File: src/rtl/cell_select_decoder_if.sv
// Bus between the grid controller (master) and the cell select decoder (slave).
// The controller drives mode/address/strobe requests; the decoder returns the
// registered one-hot select and its status flags.
interface cell_select_decoder_if #(
    parameter int ADDR_WIDTH = 4,
    parameter int NUM_CELLS  = 16
);
    logic                  en;
    logic                  mode;
    logic [ADDR_WIDTH-1:0] addr_in;
    logic                  load;
    logic                  step;
    logic                  err_clr;
    logic [NUM_CELLS-1:0]  sel;
    logic [ADDR_WIDTH-1:0] sel_addr;
    logic                  sel_valid;
    logic                  wrap;
    logic                  err;

    modport master (
        output en, mode, addr_in, load, step, err_clr,
        input  sel, sel_addr, sel_valid, wrap, err
    );

    modport slave (
        input  en, mode, addr_in, load, step, err_clr,
        output sel, sel_addr, sel_valid, wrap, err
    );
endinterface

File: src/rtl/cell_select_decoder.sv
// Registered one-hot cell select decoder with DIRECT (decode a loaded address)
// and SCAN (auto-stepping, wrapping pointer) modes. All outputs come from
// registers, so every input effect is visible one cycle later.
module cell_select_decoder #(
    parameter int ADDR_WIDTH = 4,
    parameter int NUM_CELLS  = 16
) (
    input  logic                   i_clk,
    input  logic                   i_rst,
    cell_select_decoder_if.slave   io_bus
);
    typedef enum logic [1:0] {
        ST_IDLE   = 2'd0,
        ST_DIRECT = 2'd1,
        ST_SCAN   = 2'd2
    } state_t;

    localparam logic [ADDR_WIDTH-1:0] LAST_ADDR = ADDR_WIDTH'(NUM_CELLS - 1);
    localparam logic [NUM_CELLS-1:0]  SEL_FIRST = NUM_CELLS'(1);

    state_t                r_state;
    logic [NUM_CELLS-1:0]  r_sel;
    logic [ADDR_WIDTH-1:0] r_sel_addr;
    logic                  r_sel_valid;
    logic                  r_wrap;
    logic                  r_err;

    logic [NUM_CELLS-1:0]  w_dec_in;
    logic [NUM_CELLS-1:0]  w_dec_inc;
    logic [ADDR_WIDTH-1:0] w_addr_inc;
    logic                  w_in_range;
    logic                  w_at_last;
    logic                  w_err_set;

    // Next pointer for a SCAN step; wraps from the last cell back to 0.
    assign w_at_last  = (r_sel_addr == LAST_ADDR);
    assign w_addr_inc = w_at_last ? '0 : r_sel_addr + 1'b1;

    // Per-cell comparators: one-hot decode of the loaded address and of the
    // stepped pointer. An out-of-range address decodes to all zeros.
    genvar gi;
    generate
        for (gi = 0; gi < NUM_CELLS; gi++) begin : g_dec
            assign w_dec_in[gi]  = (io_bus.addr_in == ADDR_WIDTH'(gi));
            assign w_dec_inc[gi] = (w_addr_inc     == ADDR_WIDTH'(gi));
        end
    endgenerate

    assign w_in_range = |w_dec_in;
    assign w_err_set  = io_bus.en && io_bus.load && !w_in_range;

    // Mode FSM together with all registered outputs.
    always_ff @(posedge i_clk) begin
        if (i_rst) begin
            r_state     <= ST_IDLE;
            r_sel       <= '0;
            r_sel_addr  <= '0;
            r_sel_valid <= 1'b0;
            r_wrap      <= 1'b0;
            r_err       <= 1'b0;
        end else begin
            r_wrap <= 1'b0;

            // Sticky error: a new error wins over a clear in the same cycle.
            if (w_err_set) begin
                r_err <= 1'b1;
            end else if (io_bus.err_clr) begin
                r_err <= 1'b0;
            end

            if (!io_bus.en) begin
                r_state     <= ST_IDLE;
                r_sel       <= '0;
                r_sel_valid <= 1'b0;
            end else if (!io_bus.mode) begin
                r_state <= ST_DIRECT;
                if (io_bus.load) begin
                    // Out-of-range loads still report the address so the
                    // controller can see what was rejected.
                    r_sel_addr  <= io_bus.addr_in;
                    r_sel       <= w_dec_in;
                    r_sel_valid <= w_in_range;
                end
            end else begin
                r_state <= ST_SCAN;
                if (io_bus.load && w_in_range) begin
                    // Jump takes priority over both a step and the entry reset.
                    r_sel_addr  <= io_bus.addr_in;
                    r_sel       <= w_dec_in;
                    r_sel_valid <= 1'b1;
                end else if (r_state != ST_SCAN) begin
                    r_sel_addr  <= '0;
                    r_sel       <= SEL_FIRST;
                    r_sel_valid <= 1'b1;
                end else if (io_bus.step && !io_bus.load) begin
                    r_sel_addr  <= w_addr_inc;
                    r_sel       <= w_dec_inc;
                    r_sel_valid <= 1'b1;
                    r_wrap      <= w_at_last;
                end
            end
        end
    end

    assign io_bus.sel       = r_sel;
    assign io_bus.sel_addr  = r_sel_addr;
    assign io_bus.sel_valid = r_sel_valid;
    assign io_bus.wrap      = r_wrap;
    assign io_bus.err       = r_err;
endmodule
File: src/flat_wrapper.sv
// flat-port wrapper written by rule: the top's interface ports become plain ports
module cell_select_decoder_flat 
#(
    parameter int ADDR_WIDTH = 4,
    parameter int NUM_CELLS  = 16
)
  (i_clk, i_rst, io_bus_en, io_bus_mode, io_bus_addr_in, io_bus_load, io_bus_step, io_bus_err_clr, io_bus_sel, io_bus_sel_addr, io_bus_sel_valid, io_bus_wrap, io_bus_err);
  cell_select_decoder_if #(.ADDR_WIDTH(ADDR_WIDTH), .NUM_CELLS(NUM_CELLS)) io_bus_i ();
  input  logic i_clk;
  input  logic i_rst;
  input wire logic [$bits(io_bus_i.en)-1:0] io_bus_en;
  input wire logic [$bits(io_bus_i.mode)-1:0] io_bus_mode;
  input wire logic [$bits(io_bus_i.addr_in)-1:0] io_bus_addr_in;
  input wire logic [$bits(io_bus_i.load)-1:0] io_bus_load;
  input wire logic [$bits(io_bus_i.step)-1:0] io_bus_step;
  input wire logic [$bits(io_bus_i.err_clr)-1:0] io_bus_err_clr;
  output wire logic [$bits(io_bus_i.sel)-1:0] io_bus_sel;
  output wire logic [$bits(io_bus_i.sel_addr)-1:0] io_bus_sel_addr;
  output wire logic [$bits(io_bus_i.sel_valid)-1:0] io_bus_sel_valid;
  output wire logic [$bits(io_bus_i.wrap)-1:0] io_bus_wrap;
  output wire logic [$bits(io_bus_i.err)-1:0] io_bus_err;
  assign io_bus_i.en = io_bus_en;
  assign io_bus_i.mode = io_bus_mode;
  assign io_bus_i.addr_in = io_bus_addr_in;
  assign io_bus_i.load = io_bus_load;
  assign io_bus_i.step = io_bus_step;
  assign io_bus_i.err_clr = io_bus_err_clr;
  assign io_bus_sel = io_bus_i.sel;
  assign io_bus_sel_addr = io_bus_i.sel_addr;
  assign io_bus_sel_valid = io_bus_i.sel_valid;
  assign io_bus_wrap = io_bus_i.wrap;
  assign io_bus_err = io_bus_i.err;
  cell_select_decoder #(.ADDR_WIDTH(ADDR_WIDTH), .NUM_CELLS(NUM_CELLS)) u_core (.i_clk(i_clk), .i_rst(i_rst), .io_bus(io_bus_i));
endmodule
File: config.mk
export PLATFORM = ihp-sg13g2
export DESIGN_NAME = cell_select_decoder_flat
export DESIGN_NICKNAME = d
export VERILOG_FILES = /design/src/rtl/cell_select_decoder_if.sv /design/src/rtl/cell_select_decoder.sv /design/src/flat_wrapper.sv
export SDC_FILE = /design/constraint.sdc
export NUM_CORES = 1
export LEC_CHECK = 0
export BUFFER_PORTS_ARGS = -buffer_cell sg13g2_buf_2
export CAP_MARGIN = 0
export CORE_ASPECT_RATIO = 0.75
export CORE_MARGIN = 22
export CORE_UTILIZATION = 40
export DETAILED_ROUTE_END_ITERATION = 6
export PLACE_DENSITY = 0.59
export SYNTH_ARGS = -nofsm -noshare
export SYNTH_HDL_FRONTEND = slang
export SYNTH_SLANG_ARGS = --single-unit
File: constraint.sdc
create_clock -name i_clk -period 1.5 [get_ports i_clk]
set_input_delay 0.3 -clock i_clk [delete_from_list [all_inputs] [get_ports i_clk]]
set_output_delay 0.3 -clock i_clk [all_outputs]
set_load 0.005 [all_outputs]
Yosys cells after proc, flatten, opt, wreduce, memory -nomap -nowiden
Cells that the tools add are included.

Flip-flop bits (word level): 25. Input port bits: 11. Logic and storage cells: 77. Output and inout bits: 23.

Add/subtract/negate cells: 1. Multiplexer cells: 19. Reduce and logical (&&, ||, !) cells: 15. Eq/ne operators: 33. Bitwise operators: 3.

Operator list (count): 16-bit 2-to-1 mux (5); 4-bit equality test (second input constant) (17); 4-bit by 3-bit equality test with 1-bit output (second input constant) (8); 4-bit 2-to-1 mux (6); 4-bit by 2-bit equality test with 1-bit output (second input constant) (4); 16-bit OR reduction (1); 4-bit by 1-bit equality test with 1-bit output (second input constant) (2); 4-bit logical NOT (2); 1-bit 2-to-1 mux (7); 6-bit OR reduction (1); 4-bit by 1-bit adder with 4-bit output (second input constant) (1); 1-bit logical AND (4); 4-bit by 1-bit inequality test with 1-bit output (second input constant) (1); 2-bit nonzero test (2); 1-bit NOT (3); 3-bit AND reduction (1); 1-bit logical NOT (2); 2-bit 2-to-1 mux (1); 2-bit inequality test (second input constant) (1); 2-bit AND reduction (1); 2-bit OR reduction (1).

Logic depth before layout (Yosys ltp)
Gate-level depths: netlist (run 1).

Word-level depth: 7. Gate-level depth with buffers: 5. Depth with buffers taken out: 4.

Least setup slack after synthesis (run 1)
No wires, ideal clock.

Kind: input to register. Start: input port io_bus_load. End: register u_core.r_wrap, in the netlist u_core.io_bus.wrap. Buffers on the path: 1. Setup time: 120 ps. Data arrival time: 826 ps. Required time: 1380 ps. Stages on the path: 4. Slack: 554 ps. Cell sequence: nand2b_2 > buf_8 > nor3_2 > and4_1.

Word-level cells in the longest chain between the ends: 4. Elaborated cells between the ends (all ways): 5. Those cells by class: 1 x bitwise; 4 x reduce/logical.

Ends and longest elaborated chain: start, declared (RTL line flat_wrapper.sv:14) `input wire logic [$bits(io_bus_i.load)-1:0] io_bus_load;`; 1-bit logical NOT (RTL line cell_select_decoder.sv:95) `end else if (io_bus.step && !io_bus.load) begin`; 1-bit logical AND (RTL line cell_select_decoder.sv:95); 1-bit NOT (no line); 6-bit OR reduction (no line) (*); end signal, assigned (RTL line cell_select_decoder.sv:99) `r_wrap <= w_at_last;`; end, declared (RTL line cell_select_decoder.sv:25) `logic r_wrap;`.

Every way passes the cells marked *; elsewhere a longest branch is shown, timed or not. A chain may end at the register's enable or synchronous reset.

Worst setup path in the final report (run 1)
Start: register u_core.r_sel_addr[0], in the netlist u_core.io_bus.sel_addr[0]. End: register u_core.r_sel[10], in the netlist u_core.io_bus.sel[10].

Word-level cells in the longest chain between the ends: 7. Elaborated cells between the ends (all ways): 8. Those cells by class: 1 x add/sub; 2 x eq/ne; 5 x mux.

Ends and longest elaborated chain: start, declared (RTL line cell_select_decoder.sv:23) `logic [ADDR_WIDTH-1:0] r_sel_addr;`; start signal, assigned (RTL line cell_select_decoder.sv:80) `r_sel_addr <= io_bus.addr_in;`; start signal, assigned (RTL line cell_select_decoder.sv:88) `r_sel_addr <= io_bus.addr_in;`; start signal, assigned (RTL line cell_select_decoder.sv:96) `r_sel_addr <= w_addr_inc;`; 4-bit by 1-bit adder with 4-bit output / 4-bit equality test (equally long branches) (RTL line cell_select_decoder.sv:37, cell_select_decoder.sv:36); 4-bit 2-to-1 mux (*) (RTL line cell_select_decoder.sv:37) `assign w_addr_inc = w_at_last ? '0 : r_sel_addr + 1'b1;`; 4-bit equality test (*) (RTL line cell_select_decoder.sv:45) `assign w_dec_inc[gi] = (w_addr_inc == ADDR_WIDTH'(gi));`; 16-bit 2-to-1 mux (*) (RTL line cell_select_decoder.sv:95); 16-bit 2-to-1 mux (*) (RTL line cell_select_decoder.sv:91) `end else if (r_state != ST_SCAN) begin`; 16-bit 2-to-1 mux (*) (RTL line cell_select_decoder.sv:86) `if (io_bus.load && w_in_range) begin`; 16-bit 2-to-1 mux (*) (RTL line cell_select_decoder.sv:75) `end else if (!io_bus.mode) begin`; end signal, assigned (RTL line cell_select_decoder.sv:81) `r_sel <= w_dec_in;`; end signal, assigned (RTL line cell_select_decoder.sv:89) `r_sel <= w_dec_in;`; end signal, assigned (RTL line cell_select_decoder.sv:97) `r_sel <= w_dec_inc;`; end, declared (RTL line cell_select_decoder.sv:22) `logic [NUM_CELLS-1:0] r_sel;`.

Every way passes the cells marked *; elsewhere a longest branch is shown, timed or not. The select of a mux whose other input is x is not followed.

==> impl_metrics.json, run 1 <==
{
  "critical_path_required_ns": 1.57,
  "cp_max_fo": 7,
  "power_density_nw_per_um2": 445,
  "critical-path-slowest-cell": "nor4_2",
  "run_status": "completed",
  "finalClockSkew_ns": 0.00353,
  "grt_usage": 0.0480,
  "critical_path.reg2reg.startpoint": "u_core.io_bus.sel_addr[0]",
  "cts-buffers-inserted": 5,
  "die_h_um": 110,
  "finalPower_mw": 1.27,
  "min_path_cells": 2,
  "design.die.area_um2": 14600,
  "floorplan.io_pins": 34,
  "post_synth_num_cell_types": 29,
  "timing.final.crit_period_ns": 1.04,
  "tritoncts": "built",
  "ff2ff_path_depth": 4,
  "globalRoute.totalOverflow": 0,
  "critical_path.startpoint_type": "register",
  "avgRoutedWirePerCell_um": 24.1,
  "yosys_register_bits": 24,
  "worstPathCellList": "inv_1, nor4_2, a22oi_1, a21oi_1",
  "start_util": 0.415,
  "drt_first_pass_iters": 4,
  "drt_wl_total_mm": 4.92,
  "final_antenna_net_count": 0,
  "worst_setup_slack_post_dpl_ns": 0.319,
  "cts-resized-gates": 0,
  "critPathTopFamily": "simple AND/OR/NAND/NOR gates",
  "timing_worst_setup_path_type": "reg2reg",
  "multiInputGateArea_um2": 1040,
  "rsz0062_at_grt": "false",
  "taps": 0,
  "route.detailed.drc": 0,
  "synth_top_cells_by_count": "dfrbpq_1, o21ai_1, a22oi_1, a21oi_1",
  "placeableCoreArea_um2": 5640,
  "highest_clock_rate_ghz": 0.960,
  "synth.yosys.warnings": 1,
  "ys.flop_type": "dfrbpq_1",
  "cts_hold_buf": 0,
  "clock_path_buffers": 2,
  "syn2layout_area_growth_pct": 22.0,
  "finalWeightedCongestion": 0.510,
  "tritoncts_num_sinks": 24,
  "cts-root-buf": "buf_4",
  "r2r_slack_ns": 0.46,
  "post-synth-top-area-fraction": 0.502,
  "floorplan.die.width_um": 132,
  "terminating_pin_of_the_worst_hold_path": "u_core.r_state[0]",
  "detailedRoute.firstIterationViolations": 90,
  "destination_of_the_worst_register_to_register_timing_path": "u_core.io_bus.sel[10]",
  "finish.utilization": 0.506,
  "final_min_period_over_clock_period": 0.694,
  "cts.clk_slew.worst_paths_ns": 0.04,
  "finalHoldViolCount": 0,
  "viasPerCell": 5.86,
  "metal2_wire_length_mm": 2.58,
  "vdd.ir_drop.worst_uv": 2230,
  "clock_latency_ns": 0.19,
  "critPathCaptureType": "register",
  "hold_path_class": "in2reg",
  "synth_top_area_cell": "dfrbpq_1",
  "regArea_um2": 1180,
  "drv_fanout": 0,
  "timing_max_transition_violations_final": 0,
  "timing.critical_path.arrival_ns": 1.11,
  "syn-mean-instance-area_um2": 16.4,
  "synth.yosys.seq_area_share": 0.502,
  "worst_path_largest_cell_delay_ns": 0.29,
  "finalSetupViolations": 0,
  "worst_setup_path_start": "u_core.io_bus.sel_addr[0]",
  "n_antenna_cell": 0,
  "mappedNetlistArea_um2": 2340,
  "final_critical_path_setup_slack_ns": 0.459,
  "worstSetupPathDepth": 4,
  "remaining_max_slew_budget_at_the_tightest_pin": 0.883,
  "fillers": 350,
  "netlist_instances": 143,
  "wl_metal3_mm": 2.29,
  "dpl_wire_length_mm": 3.95,
  "post_route_cells_drive_above_1_share": 0.216,
  "hold_start": "io_bus_mode",
  "nets": 217,
  "drv.max_cap_violation_count": 0,
  "cts.repair_timing.setup_buffer_count": 0,
  "fp-row-count": 17,
  "maximum_number_of_pins_on_one_net_before_global_route_repair": 9,
  "antenna_violations_before_repair": 0,
  "synth.area.top_cells": "dfrbpq_1, o21ai_1, a22oi_1",
  "wl_metal4_um": 50,
  "cp.buffers_inverters": 1,
  "first_pass_grt_wire_length_mm": 7.69,
  "cts_htree_levels": 2,
  "grt_pass1_vias": 1267,
  "cellLeakagePower_nw": 182,
  "fin_setup_tns_ns": 0,
  "route.vias.total": 1196,
  "worst_slew_pin_slew_ns": 0.294,
  "io_buffers": 31
}
## worst reg2reg max path: stages (launching register included)
cell	delay, ns
dfrbpq_1	0.26
inv_1	0.10
nor4_2	0.29
a22oi_1	0.16
a21oi_1	0.10
## sequential cells by signal (all words and copies together) (netlist names)
register / cells
u_core.r_state: 2
u_core.io_bus.sel_addr: 4
u_core.io_bus.wrap: 1
u_core.io_bus.sel: 16
u_core.io_bus.sel_valid: 1
## placed cells by master (no fill, tap or decap)
cell / netlist / layout
a21o_1: 1 / 1
a21oi_1: 16 / 16
a21oi_2: 1 / 1
a221oi_1: 1 / 1
a22oi_1: 17 / 17
and2_1: 2 / 2
and3_1: 4 / 4
and4_1: 2 / 2
buf_1: 4 / 9
buf_2: 2 / 31
buf_4: 0 / 5
dfrbpq_1: 24 / 24
inv_1: 7 / 7
nand2_1: 4 / 4
nand2b_1: 2 / 2
nand2b_2: 2 / 2
nand3_1: 1 / 1
nand4_1: 2 / 2
nor2_1: 7 / 7
nor2b_1: 5 / 5
nor2b_2: 2 / 2
nor3_1: 4 / 4
nor3_2: 1 / 1
nor4_1: 1 / 1
nor4_2: 2 / 2
o21ai_1: 24 / 24
or2_1: 2 / 2
tiehi: 1 / 24
tielo: 1 / 1
## power breakdown
part | switching (mW) | internal (mW)
clock network | 0.128 | 0.123
registers | 0.0122 | 0.892
logic | 0.0722 | 0.0431
total | 0.212 | 1.06
## routing by layer
layer,up-vias,track usage,part of all wire
Metal1,643,-,-
Metal4,0,0,0.010
Metal3,16,0.0780,0.47
Metal5,-,0,0
Metal2,537,0.119,0.52
## cell type report
cell class | instances | area share
clock buffers | 5 | 0.0254
tie cells | 25 | 0.0635
multi-input cells | 103 | 0.365
flip-flops and latches | 24 | 0.412
repair buffers | 40 | 0.121
inverters | 7 | 0.0133
## metrics by stage
step                area [um^2]  hold WS [ns]  std cells
finish                     2860         0.263        204
global route               2860         0.259        204
CTS                        2860         0.255        204
detailed placement         2780         0.300        199
global placement           2780         0.284        199
floorplan                  2510         0.280        166
## cell families after synthesis
| family | Yosys count | synth area share |
|---|---|---|
| buf+inv | 14 | 0.0465 |
| simple gates | 43 | 0.193 |
| compound gates | 60 | 0.252 |
| other cells | 2 | 0.00620 |
| flops | 24 | 0.502 |
## worst max path at each step
stage                                  to  slack (ns)
finish              u_core.io_bus.sel[10]        0.46
detailed placement   u_core.io_bus.sel[1]        0.32
global route         u_core.io_bus.sel[5]        0.37
floorplan              u_core.io_bus.wrap        0.55
CTS                  u_core.io_bus.sel[5]        0.47
global placement     u_core.io_bus.sel[1]        0.33
Power figures use the tool's default switching activity.
==> run 2: changes to the inputs <==
PLACE_DENSITY = 0.61   (was 0.59)
clock period = 0.9 ns   (was 1.5 ns; I/O delays follow)
==> impl_metrics.json, run 2 (synthesized netlist as in run 1, its figures left out) <==
{
  "run_status": "complete, but fails checks",
  "violations_in_the_final_reports": "negative setup slack",
  "critical_path_required_ns": 0.97,
  "timing.critical_path.arrival_ns": 1.02,
  "grt_usage": 0.0530,
  "remaining_max_slew_budget_at_the_tightest_pin": 0.908,
  "cellLeakagePower_nw": 164,
  "first_pass_grt_wire_length_mm": 8.66,
  "regArea_um2": 1180,
  "critical_path.reg2reg.startpoint": "u_core.r_state[1]",
  "clockPowerShare": 0.197,
  "metal4_usage": 0,
  "placeableCoreArea_um2": 5640,
  "viasPerCell": 5.81,
  "switching_share": 0.177,
  "worst_slew_pin_slew_ns": 0.230,
  "tritoncts": "built",
  "tritoncts_num_sinks": 24,
  "die_h_um": 110,
  "post_layout_nonfiller_instances": 235,
  "critical_path.startpoint_type": "register",
  "min_path_cells": 3,
  "cp_max_fo": 8,
  "finalWeightedCongestion": 0.515,
  "detailedRoute.firstIterationViolations": 99,
  "cts.clk_slew.worst_paths_ns": 0.05,
  "design.die.area_um2": 14600,
  "finalHoldViolCount": 0,
  "grt_pass1_vias": 1338,
  "fillers": 332,
  "r2r_slack_ns": -0.05,
  "clock_latency_ns": 0.19,
  "globalRoute.totalOverflow": 0,
  "destination_of_the_worst_register_to_register_timing_path": "u_core.io_bus.sel[5]",
  "cts_htree_levels": 2,
  "maximum_number_of_pins_on_one_net_before_global_route_repair": 9,
  "comb_power_share": 0.119,
  "final_antenna_net_count": 0,
  "power.share.sequential": 0.684,
  "cellInternalPower_mw": 1.81,
  "terminating_pin_of_the_worst_hold_path": "u_core.io_bus.sel_addr[0]",
  "hold_start": "io_bus_addr_in[0]",
  "avgRoutedWirePerCell_um": 23.9,
  "n_antenna_cell": 0,
  "dpl_wire_length_mm": 4.48,
  "final.hold.worst_slack_ns": 0.209,
  "finalSetupViolations": 18,
  "final_critical_path_setup_slack_ns": -0.0486,
  "start_util": 0.415,
  "finish.utilization": 0.573,
  "timing.final.crit_period_ns": 0.949,
  "drv_fanout": 0,
  "fin_setup_tns_ns": -0.529,
  "fp-row-count": 17,
  "drv.max_cap_violation_count": 0,
  "highest_clock_rate_ghz": 1.05,
  "taps": 0,
  "p_sw_uw": 388,
  "route.vias.total": 1366,
  "timing_worst_setup_path_type": "reg2reg",
  "power_density_nw_per_um2": 679,
  "nets": 248,
  "largest_reg_flops": 16,
  "floorplan.io_pins": 34,
  "antenna_violations_before_repair": 0,
  "critPathCaptureType": "register",
  "metal3_usage": 0.0836,
  "grt_most_used_layer": "Metal2",
  "grt_util_metal2": 0.135,
  "syn2layout_area_growth_pct": 38.1,
  "route.detailed.drc": 0,
  "placed_cells": 224,
  "timing_max_transition_violations_final": 0,
  "rsz0062_at_grt": "true",
  "clock_path_buffers": 2,
  "final_min_period_over_clock_period": 1.05,
  "hold_path_class": "in2reg",
  "layout.cells.most_common_list": "buf_2, buf_1, o21ai_1, dfrbpq_1, tiehi",
  "post_route_cells_drive_above_1_share": 0.268,
  "finalClockSkew_ns": 0.00376,
  "ff2ff_path_depth": 5,
  "cts-root-buf": "buf_4",
  "drt_wl_total_mm": 5.61,
  "multiInputGateArea_um2": 1070,
  "drt_first_pass_iters": 4,
  "vdd.ir_drop.worst_uv": 5240,
  "floorplan.die.width_um": 132,
  "leading_cell_type_in_the_layout_fill_and_taps_excluded": "buf_2",
  "cts-buffers-inserted": 5,
  "io_buffers": 31,
  "worst_setup_slack_post_dpl_ns": -0.144
}
==> run 2: cell types whose count changed in the layout (fill, tap and decap cells not counted), sizes merged <==
cell / change
buf: +31
==> run 2: worst max-delay path, cell delays in order (launching register included) <==
cell and delay (ns):
dfrbpq_1 0.20, nor2b_2 0.16, a21oi_2 0.18, buf_8 0.13, o21ai_1 0.11, a21oi_2 0.05
==> run 2: worst max-delay path by stage <==
stage | end | from
6_report | u_core.io_bus.sel[5] | u_core.r_state[1]
2_1_floorplan | u_core.io_bus.wrap | io_bus_load
5_1_grt | u_core.io_bus.sel_addr[3] | u_core.r_state[0]
3_3_place_gp | u_core.io_bus.sel[12] | io_bus_load
4_1_cts | u_core.io_bus.sel_addr[3] | u_core.r_state[0]
3_5_place_dp | u_core.io_bus.sel[6] | io_bus_load
==> run 2: cell type report <==
| cell class | count | area share |
|---|---|---|
| clock buffer | 5 | 0.0224 |
| inverter | 7 | 0.0118 |
| multi-input combinational | 103 | 0.330 |
| sequential | 24 | 0.364 |
| tie | 25 | 0.0561 |
| timing repair buffer | 71 | 0.216 |
==> run 2: timing repair <==
| item | in CTS | in global routing |
|---|---|---|
| resized for setup | 4 | 5 |
| endpoints found under the setup margin | 18 | 22 |
| setup buffers | 3 | 4 |
| hold buffers | 0 | 0 |
| pin swaps | 15 | 8 |
==> run 2: through the flow <==
stage	power, mW	cell area, um^2
floorplan	1.64	2510
global placement	1.75	3060
detailed placement	1.76	3060
CTS	2.20	3170
global route	2.27	3230
finish	2.20	3230
==> run 2: metal layers <==
layer	vias up	part of all wire	wire length [um]
Metal1	703	-	-
Metal2	627	0.52	2930
Metal3	36	0.45	2550
Metal4	0	0.023	131
Metal5	-	0	0
==> run 2: power by group through the flow <==
stage               combinational [mW]  clock, mW  sequential (mW)
floorplan                        0.115          0             1.52
global placement                 0.233          0             1.52
detailed placement               0.239          0             1.52
CTS                              0.246      0.450             1.50
global route                     0.287      0.480             1.50
finish                           0.261      0.432             1.50
==> run 3: changes to the inputs <==
PLACE_DENSITY = unset   (was 0.61)
PLACE_DENSITY_LB_ADDON = 0.1   (was unset)
==> impl_metrics.json, run 3 (synthesized netlist as in run 1, its figures left out) <==
{
  "avgRoutedWirePerCell_um": 23.7,
  "finalHoldViolCount": 0,
  "viasPerCell": 5.66,
  "clock_latency_ns": 0.19,
  "critical_path.reg2reg.startpoint": "u_core.r_state[0]",
  "placeableCoreArea_um2": 5640,
  "highest_clock_rate_ghz": 1.08,
  "cts-root-buf": "buf_4",
  "tritoncts_num_sinks": 24,
  "rsz0062_at_grt": "true",
  "tritoncts": "built",
  "route.detailed.drc": 0,
  "post_layout_nonfiller_instances": 231,
  "dpl_wire_length_mm": 4.29,
  "leading_cell_type_in_the_layout_fill_and_taps_excluded": "buf_2",
  "drt_first_pass_iters": 4,
  "worst_slew_pin_slew_ns": 0.232,
  "antenna_violations_before_repair": 0,
  "post_route_cells_drive_above_1_share": 0.290,
  "final_min_period_over_clock_period": 1.03,
  "finalWeightedCongestion": 0.511,
  "wl_metal3_mm": 2.46,
  "cp_max_fo": 4,
  "drv_fanout": 0,
  "floorplan.io_pins": 34,
  "design.die.area_um2": 14600,
  "r2r_slack_ns": -0.02,
  "clock_path_buffers": 2,
  "wl_metal4_um": 196,
  "syn2layout_area_growth_pct": 38.7,
  "drv.max_cap_violation_count": 0,
  "metal2_wire_length_mm": 2.81,
  "ff2ff_path_depth": 4,
  "grt_usage": 0.0529,
  "globalRoute.totalOverflow": 0,
  "final_critical_path_setup_slack_ns": -0.0234,
  "taps": 0,
  "first_pass_grt_wire_length_mm": 8.55,
  "hold_path_class": "in2reg",
  "timing_max_transition_violations_final": 0,
  "run_status": "complete, but fails checks",
  "cts-buffers-inserted": 5,
  "destination_of_the_worst_register_to_register_timing_path": "u_core.io_bus.sel[1]",
  "cts.clk_slew.worst_paths_ns": 0.04,
  "power_density_nw_per_um2": 676,
  "final_antenna_net_count": 0,
  "start_util": 0.415,
  "remaining_max_slew_budget_at_the_tightest_pin": 0.907,
  "timing.critical_path.arrival_ns": 0.99,
  "largest_reg_flops": 16,
  "finalClockSkew_ns": 0.00312,
  "critical_path.startpoint_type": "register",
  "final.hold.worst_slack_ns": 0.210,
  "timing.final.crit_period_ns": 0.923,
  "critical_path_required_ns": 0.97,
  "fin_setup_tns_ns": -0.0687,
  "floorplan.die.width_um": 132,
  "worst_setup_slack_post_dpl_ns": -0.108,
  "vdd.ir_drop.worst_uv": 7510,
  "worst_setup_path_start": "u_core.r_state[0]",
  "cellLeakagePower_nw": 167,
  "n_antenna_cell": 0,
  "nets": 244,
  "drt_wl_total_mm": 5.47,
  "violations_in_the_final_reports": "negative setup slack",
  "detailedRoute.firstIterationViolations": 91,
  "critPathCaptureType": "register",
  "layout.cells.most_common_list": "buf_2, o21ai_1, buf_1, tiehi, dfrbpq_1",
  "critical_path.endpoint": "u_core.io_bus.sel[1]",
  "die_h_um": 110,
  "route.vias.total": 1308,
  "placed_cells": 220,
  "fp-row-count": 17,
  "grt_pass1_vias": 1325,
  "finalSetupViolations": 7,
  "maximum_number_of_pins_on_one_net_before_global_route_repair": 9,
  "timing_worst_setup_path_type": "reg2reg",
  "io_buffers": 31,
  "cts_htree_levels": 2
}
==> run 3: cell count changes in the layout (fill, tap and decap cells not counted), sizes merged <==
| cell | previous run | this run |
|---|---|---|
| buf | 76 | 72 |
==> run 3: area by class of cell <==
| class | instances | area, um^2 |
|---|---|---|
| fillers | 319 | 2400 |
| flip-flops and latches | 24 | 1180 |
| multi-input cells | 103 | 1080 |
| repair buffers | 67 | 693 |
| tie cells | 25 | 181 |
| clock buffers | 5 | 72.6 |
| inverters | 7 | 38.1 |
==> run 3: through the flow <==
step | utilization | instance area, um^2 | power, mW
2_1_floorplan | - | 2510 | 1.64
3_3_place_gp | 0.532 | 3000 | 1.74
3_5_place_dp | 0.532 | 3000 | 1.75
4_1_cts | 0.558 | 3150 | 2.19
5_1_grt | 0.575 | 3250 | 2.29
6_report | 0.575 | 3250 | 2.19
==> run 3: metal layers <==
metal,part of all wire,vias up,global-route usage
Metal5,0,-,0
Metal4,0.036,0,0
Metal3,0.45,48,0.0836
Metal2,0.51,564,0.134
Metal1,-,696,-
==> run 3: critical path, cell delays in order, from the launching register on <==
cell      delay, ns
dfrbpq_1       0.18
nand2b_2       0.15
nor4_2         0.25
a22oi_1        0.14
a21oi_1        0.09
==> run 3: power by group <==
group	switching, mW	total, mW	internal [mW]
Combinational	0.144	0.267	0.123
Clock	0.219	0.424	0.205
Sequential	0.0160	1.50	1.49
==> run 3: repair_timing <==
| item | CTS | global route |
|---|---|---|
| setup endpoints to repair | 17 | 22 |
| resized for setup | 6 | 12 |
| hold buffers | 0 | 0 |
| pin swaps | 5 | 19 |
| cloned | 0 | 0 |
| setup buffers | 4 | 2 |
==> run 3: worst min-delay path by stage <==
stage	slack, ns	cells after the start	endpoint	start
after floorplan	0.23	1	u_core.r_state[0]	io_bus_mode
after global placement	0.29	2	u_core.io_bus.sel[0]	u_core.io_bus.sel[0]
after detailed placement	0.30	2	u_core.io_bus.sel[0]	u_core.io_bus.sel[0]
after CTS	0.20	3	u_core.io_bus.sel_addr[0]	io_bus_addr_in[0]
after global routing	0.21	3	u_core.io_bus.sel_addr[0]	io_bus_addr_in[0]
final	0.21	3	u_core.io_bus.sel_addr[0]	io_bus_addr_in[0]
